--- config.mk ---
export PLATFORM = ihp-sg13g2
export DESIGN_NAME = fp_writeback_sequencer
export DESIGN_NICKNAME = d
export VERILOG_FILES = /design/src/rtl/fp_wb_pkg.sv /design/src/rtl/fp_wb_fifo.sv /design/src/rtl/fp_writeback_sequencer.sv
export SDC_FILE = /design/constraint.sdc
export NUM_CORES = 1
export LEC_CHECK = 0
export ABC_AREA = 1
export BUFFER_PORTS_ARGS = -buffer_cell sg13g2_buf_2
export CAP_MARGIN = 20
export CORE_UTILIZATION = 40
export DETAILED_ROUTE_END_ITERATION = 10
export PLACE_DENSITY = 0.62
export SYNTH_ARGS = -nofsm -noshare
export SYNTH_HDL_FRONTEND = slang
export SYNTH_HIERARCHICAL = 1
export SYNTH_SLANG_ARGS = --single-unit
--- constraint.sdc ---
create_clock -name clk -period 2.8 [get_ports clk]
set_input_delay 0.56 -clock clk [delete_from_list [all_inputs] [get_ports clk]]
set_output_delay 0.56 -clock clk [all_outputs]
set_load 0.05 [all_outputs]
--- src/rtl/fp_wb_pkg.sv ---
// Shared types for the FP writeback sequencer: format codes, FSM states,
// queued entry layout and the destination-mask helper.
package fp_wb_pkg;

    localparam logic [4:0] FMT_S = 5'h10;
    localparam logic [4:0] FMT_D = 5'h11;

    typedef enum logic [1:0] {S_IDLE, S_LO, S_HI} state_t;

    typedef struct packed {
        logic        is_dbl;
        logic [4:0]  dst;
        logic [63:0] data;
    } entry_t;

    // Registers an entry will write; the high word of a double lands on dst+1 (mod 32).
    function automatic logic [31:0] dest_mask(entry_t e);
        logic [31:0] m;
        logic [4:0]  hi;
        hi = e.dst + 5'd1;
        m  = 32'h1 << e.dst;
        if (e.is_dbl) m = m | (32'h1 << hi);
        return m;
    endfunction

endpackage

--- src/rtl/fp_wb_fifo.sv ---
// Circular buffer of writeback entries with a per-slot valid view so the
// top level can OR together the destinations of everything still queued.
module fp_wb_fifo
    import fp_wb_pkg::*;
#(
    parameter int DEPTH = 4
) (
    input  logic                   clk,
    input  logic                   rst,
    input  logic                   push_i,
    input  entry_t                 push_data_i,
    input  logic                   pop_i,
    output entry_t                 head_o,
    output logic                   full_o,
    output logic                   empty_o,
    output logic [$clog2(DEPTH):0] count_o,
    output entry_t [DEPTH-1:0]     ents_o,
    output logic [DEPTH-1:0]       vld_o
);
    localparam int AW = $clog2(DEPTH);

    entry_t [DEPTH-1:0] mem_q;
    logic [AW-1:0]      wr_q, rd_q;
    logic [AW:0]        cnt_q, cnt_d;
    logic [DEPTH-1:0]   vld_q, vld_d;

    always_comb begin
        vld_d = vld_q;
        if (pop_i)  vld_d[rd_q] = 1'b0;
        if (push_i) vld_d[wr_q] = 1'b1;
        cnt_d = cnt_q;
        case ({push_i, pop_i})
            2'b10:   cnt_d = cnt_q + 1'b1;
            2'b01:   cnt_d = cnt_q - 1'b1;
            default: cnt_d = cnt_q;
        endcase
    end

    always_ff @(posedge clk or posedge rst) begin
        if (rst) begin
            wr_q  <= '0;
            rd_q  <= '0;
            cnt_q <= '0;
            vld_q <= '0;
        end else begin
            if (push_i) wr_q <= wr_q + 1'b1;
            if (pop_i)  rd_q <= rd_q + 1'b1;
            cnt_q <= cnt_d;
            vld_q <= vld_d;
        end
    end

    // Payload needs no reset; the valid bits qualify every read.
    always_ff @(posedge clk) begin
        if (push_i) mem_q[wr_q] <= push_data_i;
    end

    assign head_o  = mem_q[rd_q];
    assign full_o  = (cnt_q == (AW+1)'(DEPTH));
    assign empty_o = (cnt_q == '0);
    assign count_o = cnt_q;
    assign ents_o  = mem_q;
    assign vld_o   = vld_q;

endmodule

--- src/rtl/fp_writeback_sequencer.sv ---
// FP register-file write front end: queues single/double results and drains
// them as 32-bit write beats. Optional odd-double rejection: FP_WB_ALIGN_CHECK_EN.
module fp_writeback_sequencer
    import fp_wb_pkg::*;
#(
    parameter int DEPTH = 4
) (
    input  logic        clk,
    input  logic        rst,
    input  logic        in_valid,
    output logic        in_ready,
    input  logic [4:0]  in_fmt,
    input  logic [4:0]  in_reg,
    input  logic [63:0] in_data,
    output logic        FPRegWrite,
    output logic [4:0]  FPWriteRegister,
    output logic [31:0] FPWriteData,
    output logic [31:0] pending,
    output logic        idle,
    output logic        align_err
);
    logic                   accept, fmt_ok, odd_dbl, push, pop;
    logic                   full, empty;
    logic [$clog2(DEPTH):0] count;
    entry_t                 head, push_ent, beat;
    entry_t [DEPTH-1:0]     ents;
    logic [DEPTH-1:0]       vld;

    state_t      state_q, state_d;
    entry_t      cur_q, cur_d;
    logic        wr_q, wr_d;
    logic [4:0]  addr_q, addr_d;
    logic [31:0] data_q, data_d;
    logic [31:0] pend;

    assign in_ready = !full;
    assign accept   = in_valid && in_ready;
    assign fmt_ok   = (in_fmt == FMT_S) || (in_fmt == FMT_D);

`ifdef FP_WB_ALIGN_CHECK_EN
    logic align_err_q;
    assign odd_dbl = (in_fmt == FMT_D) && in_reg[0];
    always_ff @(posedge clk or posedge rst) begin
        if (rst)                     align_err_q <= 1'b0;
        else if (accept && odd_dbl)  align_err_q <= 1'b1;
    end
    assign align_err = align_err_q;
`else
    assign odd_dbl   = 1'b0;
    assign align_err = 1'b0;
`endif

    // Unknown formats and rejected doubles still complete the handshake.
    assign push     = accept && fmt_ok && !odd_dbl;
    assign push_ent = '{is_dbl: (in_fmt == FMT_D), dst: in_reg, data: in_data};

    fp_wb_fifo #(.DEPTH(DEPTH)) u_fifo (
        .clk         (clk),
        .rst         (rst),
        .push_i      (push),
        .push_data_i (push_ent),
        .pop_i       (pop),
        .head_o      (head),
        .full_o      (full),
        .empty_o     (empty),
        .count_o     (count),
        .ents_o      (ents),
        .vld_o       (vld)
    );

    always_comb begin
        state_d = state_q;
        cur_d   = cur_q;
        pop     = 1'b0;
        addr_d  = '0;
        data_d  = '0;
        if (state_q == S_LO && cur_q.is_dbl) begin
            state_d = S_HI;
            addr_d  = cur_q.dst + 5'd1;
            data_d  = cur_q.data[63:32];
        end else if (!empty) begin
            pop     = 1'b1;
            cur_d   = head;
            state_d = S_LO;
            addr_d  = head.dst;
            data_d  = head.data[31:0];
        end else begin
            state_d = S_IDLE;
        end
        // r0 beats keep their slot but never assert the strobe.
        wr_d = (state_d != S_IDLE) && (addr_d != 5'd0);
    end

    always_ff @(posedge clk or posedge rst) begin
        if (rst) begin
            state_q <= S_IDLE;
            cur_q   <= '0;
            wr_q    <= 1'b0;
            addr_q  <= '0;
            data_q  <= '0;
        end else begin
            state_q <= state_d;
            cur_q   <= cur_d;
            wr_q    <= wr_d;
            addr_q  <= addr_d;
            data_q  <= data_d;
        end
    end

    always_comb begin
        pend = '0;
        for (int i = 0; i < DEPTH; i++)
            if (vld[i]) pend = pend | dest_mask(ents[i]);
        beat = cur_q;
        if (state_q == S_HI) begin
            beat.is_dbl = 1'b0;
            beat.dst    = cur_q.dst + 5'd1;
        end
        if (state_q != S_IDLE) pend = pend | dest_mask(beat);
        pend[0] = 1'b0;
    end

    assign pending         = pend;
    assign idle            = (count == '0) && (state_q == S_IDLE);
    assign FPRegWrite      = wr_q;
    assign FPWriteRegister = addr_q;
    assign FPWriteData     = data_q;

endmodule

==> results.cfg, run 1 <==
[outcome]
outcome = finished clean

[floorplan]
core_sq_um = 87320
num_rows = 78
io_pins = 150
fp.dieW_um = 331.7
num_tap_cells = 0
dieHeight_um = 331.7
start_util_pct = 40.32
dieArea_sq_um = 110000

[finish]
multi_input_area_sq_um = 13620
final_cell_mix = 672 x nand2_1, 394 x o21ai_1, 369 x dfrbpq_1, 280 x tiehi, 210 x buf_1
final.fill_count = 5366
nets = 2960
areaGrowthSynthToFinish_pct = 15.11
antennaDiodeCount = 0
seq_area_sq_um = 18080
mostFrequentLayoutCell = nand2_1
drive_gt1_share_pct = 8.322

[logic_synthesis]
synth_seq_cells = 369
synthTopCellsByArea = dfrbpq_1 51%, nand2_1 14%, o21ai_1 10%
synth_top_cell_area_share_pct = 51.36
synthDistinctLibCells = 33
ys.flop_type = dfrbpq_1
syn_area_per_cell_sq_um = 15.11
yosysTopAreaCell = dfrbpq_1
seq_area_frac_synth_pct = 51.36
syn_area_sq_um = 35200
syn_inst = 2330
yosysWarnings = 4

[grt]
grt_pass1_vias = 17410
antenna_found_initial = 0
overflow = 0
grt_use_total_pct = 9.138
grt_max_degree = 9
grt_pass1_wl_um = 119800

[clock_tree]
clockRootBuffer = buf_16
clkSinkCount = 369
htree_levels = 3
cts_buffer_depth = 3
clk_latency_ns = 0.28
cts_tree = done
cts-buffers-inserted = 56
hold_buffers = 0
clk_pin_slew_worst_paths_ns = 0.03

[timing]
tightest_slew_ns = 0.5143
drv_slew = 0
setup_tns_ns = 0
setup_slack_ns = 0.2606
setup_viol = 0
drv_fanout = 0
hold_viol = 0
period_share_pct = 90.69
slew_headroom_pct = 79.49
fmax_mhz = 393.8
finClkSkew_ns = 0.008271
rsz0062_at_grt = false
min_period_ns = 2.539

[power_and_ir_drop]
power_density_nw_per_um2 = 451.4
leakagePower_uw = 3.092
ir_drop_mv = 8.810

[critical_path]
crit_arrival_ns = 1.98
r2r_slack_ns = 0.94
crit_path_end_kind = output port
startpoint = cur_q[64]
cp-start-kind = register
regToRegStartpoint = u_fifo/count_o[0]
critical_path_class = register to output port
cp_max_fo = 8
r2r-end = u_fifo/ents_o[84]
cp.required_ns = 2.24
rr_worst_depth = 8

[drt]
drtIter0Drc = 1046
drc = 0
antenna_left = 0
vias_per_cell = 6.056
vias = 17470
wl_um = 79120
routedWlPerCell_um = 27.43
drtPass1Iterations = 5

[placement]
io_buffers = 147
place.gp.congestion = 0.5747
dpl.hpwl_um = 63130
preCtsSetupSlack_ns = 0.4548

[worst_hold_path]
hold_end = u_fifo/ents_o[149]
hold_depth = 2
hp-start = u_fifo/ents_o[149]
worstHoldPathType = register to register

[job]
cap_violations = 0
-- layout make-up --
type / instances / area share, %
Sequential cell: 369 / 44.61
Multi-Input combinational cell: 1597 / 33.62
Timing Repair Buffer: 372 / 7.415
Clock buffer: 58 / 6.492
Tie cell: 282 / 5.051
Inverter: 205 / 2.803
Clock inverter: 1 / 0.01343
-- registers in the layout, indices dropped and copies added (netlist names) --
register	flops
FPRegWrite	1
FPWriteData	32
FPWriteRegister	5
beat	32
cur_q	6
state_q	2
u_fifo/count_o	3
u_fifo/ents_o	280
u_fifo/rd_q	2
u_fifo/vld_o	4
u_fifo/wr_q	2
-- report_power, final --
part	switching (uW)	internal (uW)	total (uW)
Clock	1580	3010	4590
Combinational	2700	1120	3820
Sequential	536	9350	9880
Total	4810	13500	18300
-- cell families (layout without fill, tap and decap cells) --
| group | after synthesis | after routing | share of synthesized area [%] |
|---|---|---|---|
| and+or+nand+nor | 1012 | 1012 | 22.58 |
| AOI/OAI and AO/OA | 571 | 571 | 15.51 |
| DFF | 369 | 369 | 51.36 |
| buffers and inverters | 362 | 636 | 9.928 |
| xor gates and xnor gates | 13 | 13 | 0.5361 |
| other | 2 | 282 | 0.04124 |
| muxes | 1 | 1 | 0.05155 |
-- through the flow --
stage / instances / area [sq um] / total power (uW) / utilization (%) / hold WS [ns]
4_1_cts: 2879 / 40470 / 18330 / 46.35 / 0.2890
2_1_floorplan: 2610 / 37240 / 12490 / - / 0.2628
6_report: 2884 / 40520 / 18290 / 46.41 / 0.2874
3_3_place_gp: 2820 / 37840 / 13640 / 43.33 / 0.2778
3_5_place_dp: 2820 / 37840 / 13740 / 43.33 / 0.2812
5_1_grt: 2884 / 40520 / 19050 / 46.41 / 0.2980
-- per-layer routing --
metal / wire (um) / vias up / global-route usage [%]
Metal1: - / 8857 / -
Metal4: 4548 / 20 / 0.4950
Metal2: 39580 / 7974 / 22.48
Metal5: 336 / - / 0.1173
Metal3: 34650 / 615 / 14.29
-- critical path, cell delays in order, from the launching register on --
cell and delay [ns]:
dfrbpq_1 0.23, nand2_1 0.12, nor2_1 0.10, nand2_1 0.08
xnor2_1 0.13, o21ai_1 0.19, buf_1 0.21, nand2_1 0.13
nand2_1 0.11, nor2_2 0.09, o21ai_1 0.07, nand2_1 0.08
buf_2 0.16
-- repair_timing --
item | in CTS | in global routing
resized for setup | 0 | 1
setup endpoints to repair | 0 | 7
hold endpoints to repair | 0 | 0
setup buffers | 0 | 5
-- Yosys cell counts, drive strengths merged, types with 2 or more instances --
cell type  number
inv           205
nor4           21
nand2b         21
o21ai         394
xor2            3
dfrbpq        369
nor2b          14
nor3           50
buf           157
nor2           99
and3            2
a21oi          35
nand3b          5
xnor2          10
a22oi         134
nand2         677
nand4          34
and2            7
a221oi          6
a21o            2
nand3          82
-- how the worst max path moves through the flow --
stage                                   end  cells past startpoint  slack [ns]
final                            pending[2]                     12        0.26
after global routing            pending[13]                     13        0.04
after CTS                       pending[25]                     12        0.11
after detailed placement        pending[25]                     12        0.45
after global placement    u_fifo/ents_o[94]                     10        0.52
after floorplan                  FPRegWrite                      1        0.68
Power figures use the tool's default switching activity.
==> inputs of run 2 (changes only) <==
PLACE_DENSITY = not set   (was 0.62)
==> run 2 against run 1 <==
  * Register-to-register slack worse by 0.05 ns
  * Global-route usage grew 0.34 points
  * Clock skew grew 0.0018 ns
  * Final cell count grew 0.10%
  * First-iteration DRC count is 24% higher
  * Hold slack got worse by 0.00053 ns
  * Critical endpoint is now pending[11]
  * Final area barely moved
  * Flip-flop and latch count is the same
==> results.cfg, run 2 (same netlist as run 1, synthesis figures left out) <==
[drt]
routedWlPerCell_um = 28.26
wl_um = 81600
vias_per_cell = 6.112
vias = 17650
antenna_left = 0
drtIter0Drc = 1298
drtPass1Iterations = 5
drc = 0

[critical_path]
critPathTopFamily = simple AND/OR/NAND/NOR gates
crit_chain = nand2_1 > nor3_2 > xnor2_1 > inv_1 > nor2_1 > nand2_1 > o21ai_1 > nor3_1 > nand2_1 > buf_2
critical_path_class = register to output port
crit_arrival_ns = 2.01
cp_max_fo = 5
slowest_stage = xnor2_1
cp_common_cell = nand2_1
crit_buf_inv = 2
cp-start-kind = register
cp.required_ns = 2.24
critPathMaxStageDelay_ns = 0.29
crit_path_end_kind = output port

[placement]
place.gp.congestion = 0.6018
io_buffers = 147
placed_cells_incl_taps = 2823
dpl.hpwl_um = 65340

[clock_tree]
cts-buffers-inserted = 56
clockRootBuffer = buf_16
clk_latency_ns = 0.28
cts_buffer_depth = 3
hold_buffers = 0
htree_levels = 3
clk_pin_slew_worst_paths_ns = 0.02
cts_tree = done
clkSinkCount = 369

[worst_hold_path]
worstHoldPathType = register to register

[power_and_ir_drop]
power_density_nw_per_um2 = 452.8
leakagePower_uw = 3.121
ir_drop_mv = 22.13

[finish]
final_cell_mix = 672 x nand2_1, 394 x o21ai_1, 369 x dfrbpq_1, 280 x tiehi, 210 x buf_1
mostFrequentLayoutCell = nand2_1
multi_input_area_sq_um = 13620
seq_area_sq_um = 18080
nets = 2963
areaGrowthSynthToFinish_pct = 15.20
largest_register_ffs = 280
fin_cells = 2887
final.fill_count = 5218
antennaDiodeCount = 0
drive_gt1_share_pct = 8.417

[timing]
setup_tns_ns = 0
slew_headroom_pct = 80.04
finClkSkew_ns = 0.01006
fmax_mhz = 388.4
hold_viol = 0
period_share_pct = 91.95
drv_slew = 0
min_period_ns = 2.575
drv_fanout = 0
rsz0062_at_grt = false
tightest_slew_ns = 0.5004
setup_viol = 0

[floorplan]
start_util_pct = 40.32
num_rows = 78
num_tap_cells = 0
core_sq_um = 87320
dieHeight_um = 331.7
io_pins = 150
dieArea_sq_um = 110000
fp.dieW_um = 331.7

[job]
cap_violations = 0

[grt]
grt_pass1_vias = 17760
grt_use_total_pct = 9.476
grt_max_degree = 9
grt_pass1_wl_um = 124300
antenna_found_initial = 0
overflow = 0

[outcome]
outcome = finished clean
run 2: cell types whose count changed in the layout (fill, tap and decap cells not counted):
cell   before  now
buf_2     160  162
buf_4       2    3
run 2: power by group:
group          switching (uW)  internal, uW
Clock                    1540          3010
Combinational            2760          1130
Sequential                572          9350
Total                    4870         13500
run 2: area by class of cell:
cell class / instances / share of cell area (%)
sequential: 369 / 44.57
clock buffer: 58 / 6.487
inverter: 205 / 2.801
clock inverter: 1 / 0.01342
timing repair buffer: 375 / 7.489
tie: 282 / 5.047
multi-input combinational: 1597 / 33.59
run 2: routing by layer:
layer	track usage, %	wire, um	up-vias
Metal5	0.01852	218	-
Metal4	0.7982	4816	24
Metal3	14.95	35960	629
Metal2	22.99	40600	8129
Metal1	-	-	8863
run 2: timing repair:
action / CTS / global route
resized for setup: 0 / 1
endpoints found under the setup margin: 0 / 8
setup buffers: 0 / 5
run 2: path summary, 6_finish.rpt:
kind / startpoint / end / slack, ns / depth (start not counted)
worst min register to register: u_fifo/ents_o[195] / u_fifo/ents_o[195] / 0.29 / 2
min in group asynchronous: rst / u_fifo/count_o[2] / 0.57 / 2
worst min-delay path: u_fifo/ents_o[195] / u_fifo/ents_o[195] / 0.29 / 2
worst max-delay path: u_fifo/ents_o[204] / pending[11] / 0.23 / 10
max in group asynchronous: rst / beat[35] / 1.33 / 5
worst max register to register: u_fifo/count_o[0] / u_fifo/ents_o[104] / 0.89 / 8
run 2: metrics by stage:
step / worst slack, ns / power [uW] / instance area, sq um / hold slack [ns] / util, %
global placement: 0.5239 / 13720 / 37870 / 0.2772 / 43.37
detailed placement: 0.4157 / 13820 / 37870 / 0.2811 / 43.37
floorplan: 0.6776 / 12490 / 37240 / 0.2628 / -
CTS: 0.06855 / 18390 / 40510 / 0.2894 / 46.39
finish: 0.2253 / 18360 / 40560 / 0.2869 / 46.44
global route: 0.03021 / 19120 / 40560 / 0.2955 / 46.44
run 2: worst register-to-register path: cells and delay by family, from the launching register on:
family,cells,stage delay (ns)
buffers and inverters,3,0.69
AND/OR/NAND/NOR,4,0.79
AO/OA/AOI/OAI,1,0.05
flip-flops,1,0.25
==> inputs of run 3 (changes only) <==
CORE_ASPECT_RATIO = 0.75   (was not set)
==> run 3 against run 2 <==
  * Sequential power about the same
  * Setup slack got worse by 0.078 ns
  * Clock skew decreased by 0.0040 ns
  * Via count decreased by 0.91%
  * Total power increased by 0.22%
  * Final area increased by 0.11%
  * Combinational power about the same
  * Clock power about the same
  * Register-to-register slack about the same
  * Clock-buffer cell count unchanged
  * Core utilization increased by 0.40 points
  * Critical path type unchanged
  * Critical endpoint is now pending[16]
  * Largest cell class unchanged
==> results.cfg, run 3 (same netlist as run 1, synthesis figures left out) <==
[drt]
wl_um = 82290
drtIter0Drc = 1172
drc = 0
routedWlPerCell_um = 28.50
antenna_left = 0
vias = 17480
vias_per_cell = 6.056
drtPass1Iterations = 5

[timing]
period_share_pct = 94.75
drv_fanout = 0
setup_viol = 0
drv_slew = 0
fmax_mhz = 376.9
rsz0062_at_grt = true
hold_viol = 0
tightest_slew_ns = 0.5177
setup_tns_ns = 0
setup_slack_ns = 0.1469
min_period_ns = 2.653
finClkSkew_ns = 0.006065
slew_headroom_pct = 79.35

[floorplan]
num_rows = 67
start_util_pct = 40.62
dieArea_sq_um = 110200
num_tap_cells = 0
io_pins = 150
core_sq_um = 86680
fp.dieW_um = 377.6
dieHeight_um = 291.9

[grt]
grt_pass1_vias = 17840
overflow = 0
grt_pass1_wl_um = 125100
grt_max_degree = 9
antenna_found_initial = 0
grt_use_total_pct = 9.568

[finish]
multi_input_area_sq_um = 13620
areaGrowthSynthToFinish_pct = 15.32
stdcell_area_sq_um = 40600
drive_gt1_share_pct = 8.625
mostFrequentLayoutCell = nand2_1
antennaDiodeCount = 0
final.fill_count = 5230
seq_area_sq_um = 18080
final_core_util_pct = 46.84
nets = 2963
largest_register_ffs = 280
final_cell_mix = 672 x nand2_1, 394 x o21ai_1, 369 x dfrbpq_1, 280 x tiehi, 204 x buf_1

[placement]
io_buffers = 147
dpl.hpwl_um = 66790
postPlaceCellArea_sq_um = 37920
preCtsSetupSlack_ns = 0.3956
place.gp.congestion = 0.6115

[worst_hold_path]
hold_depth = 2
worstHoldPathType = register to register

[clock_tree]
cts-buffers-inserted = 56
hold_buffers = 0
cts_tree = done
clk_latency_ns = 0.28
cts_buffer_depth = 3
clkSinkCount = 369
htree_levels = 3
clk_pin_slew_worst_paths_ns = 0.02
clockRootBuffer = buf_16

[power_and_ir_drop]
leakagePower_uw = 3.067
ir_drop_mv = 9.529
switching_share_pct = 26.71
net-switching-power_uw = 4915
p_int_uw = 13480
pwr-share-seq_pct = 54.0
power_density_nw_per_um2 = 453.3
comb_power_share_pct = 21.2
p_clk_share_pct = 24.7

[critical_path]
cp.required_ns = 2.24
crit_path_end_kind = output port
cp-start-kind = register
critical_path_class = register to output port
cp_max_fo = 8
crit_arrival_ns = 2.09
rr_worst_depth = 7

[job]
cap_violations = 0

[outcome]
outcome = finished clean
==> run 3: cell type report <==
type | instances | share of cell area [%]
Timing Repair Buffer | 375 | 7.588
Tie cell | 282 | 5.041
Clock buffer | 58 | 6.480
Clock inverter | 1 | 0.01341
Multi-Input combinational cell | 1597 | 33.55
Sequential cell | 369 | 44.53
Inverter | 205 | 2.798
==> run 3: stage by stage <==
step,std cells,power (uW),hold WS [ns]
after floorplan,2610,12490,0.2628
after global placement,2823,13730,0.2771
after detailed placement,2823,13860,0.2809
after CTS,2882,18420,0.2893
after global routing,2887,19160,0.3002
final,2887,18400,0.2872
==> run 3: final timing paths <==
kind	startpoint	to	slack, ns
max	state_q[1]	pending[16]	0.15
min	u_fifo/ents_o[52]	u_fifo/ents_o[52]	0.29
max reg2reg	u_fifo/count_o[0]	u_fifo/ents_o[232]	0.88
min reg2reg	u_fifo/ents_o[52]	u_fifo/ents_o[52]	0.29
max in group asynchronous	rst	FPWriteData[27]	1.44
min in group asynchronous	rst	cur_q[69]	0.65
==> run 3: worst max-delay path, stage by stage (launching register included) <==
cell,delay (ns)
dfrbpq_1,0.21
inv_2,0.04
nor2_2,0.11
xnor2_1,0.22
nand3_1,0.31
inv_4,0.06
nand2_2,0.09
xor2_1,0.15
nor2_2,0.10
buf_1,0.17
nand2_1,0.14
nand3_1,0.06
buf_2,0.15
==> run 3: repair_timing <==
item	in CTS	in global routing
setup buffers	0	5
setup endpoints to repair	0	17
gates resized for setup	0	1
==> run 3: power by group through the flow <==
stage               sequential (uW)  combinational, uW  clock, uW
floorplan                     10200               2340          0
global placement               9960               3770          0
detailed placement            10000               3850          0
CTS                            9950               3870       4590
global route                  10100               4320       4770
finish                         9950               3900       4550
==> run 3: metal layers <==
| layer | vias up | wire length (um) | global-route usage [%] | part of all wire [%] |
|---|---|---|---|---|
| Metal2 | 8018 | 39460 | 21.65 | 48 |
| Metal4 | 46 | 3444 | 0.2608 | 4.2 |
| Metal1 | 8866 | - | - | - |
| Metal5 | - | 587 | 0.1948 | 0.71 |
| Metal3 | 554 | 38790 | 16.58 | 47 |
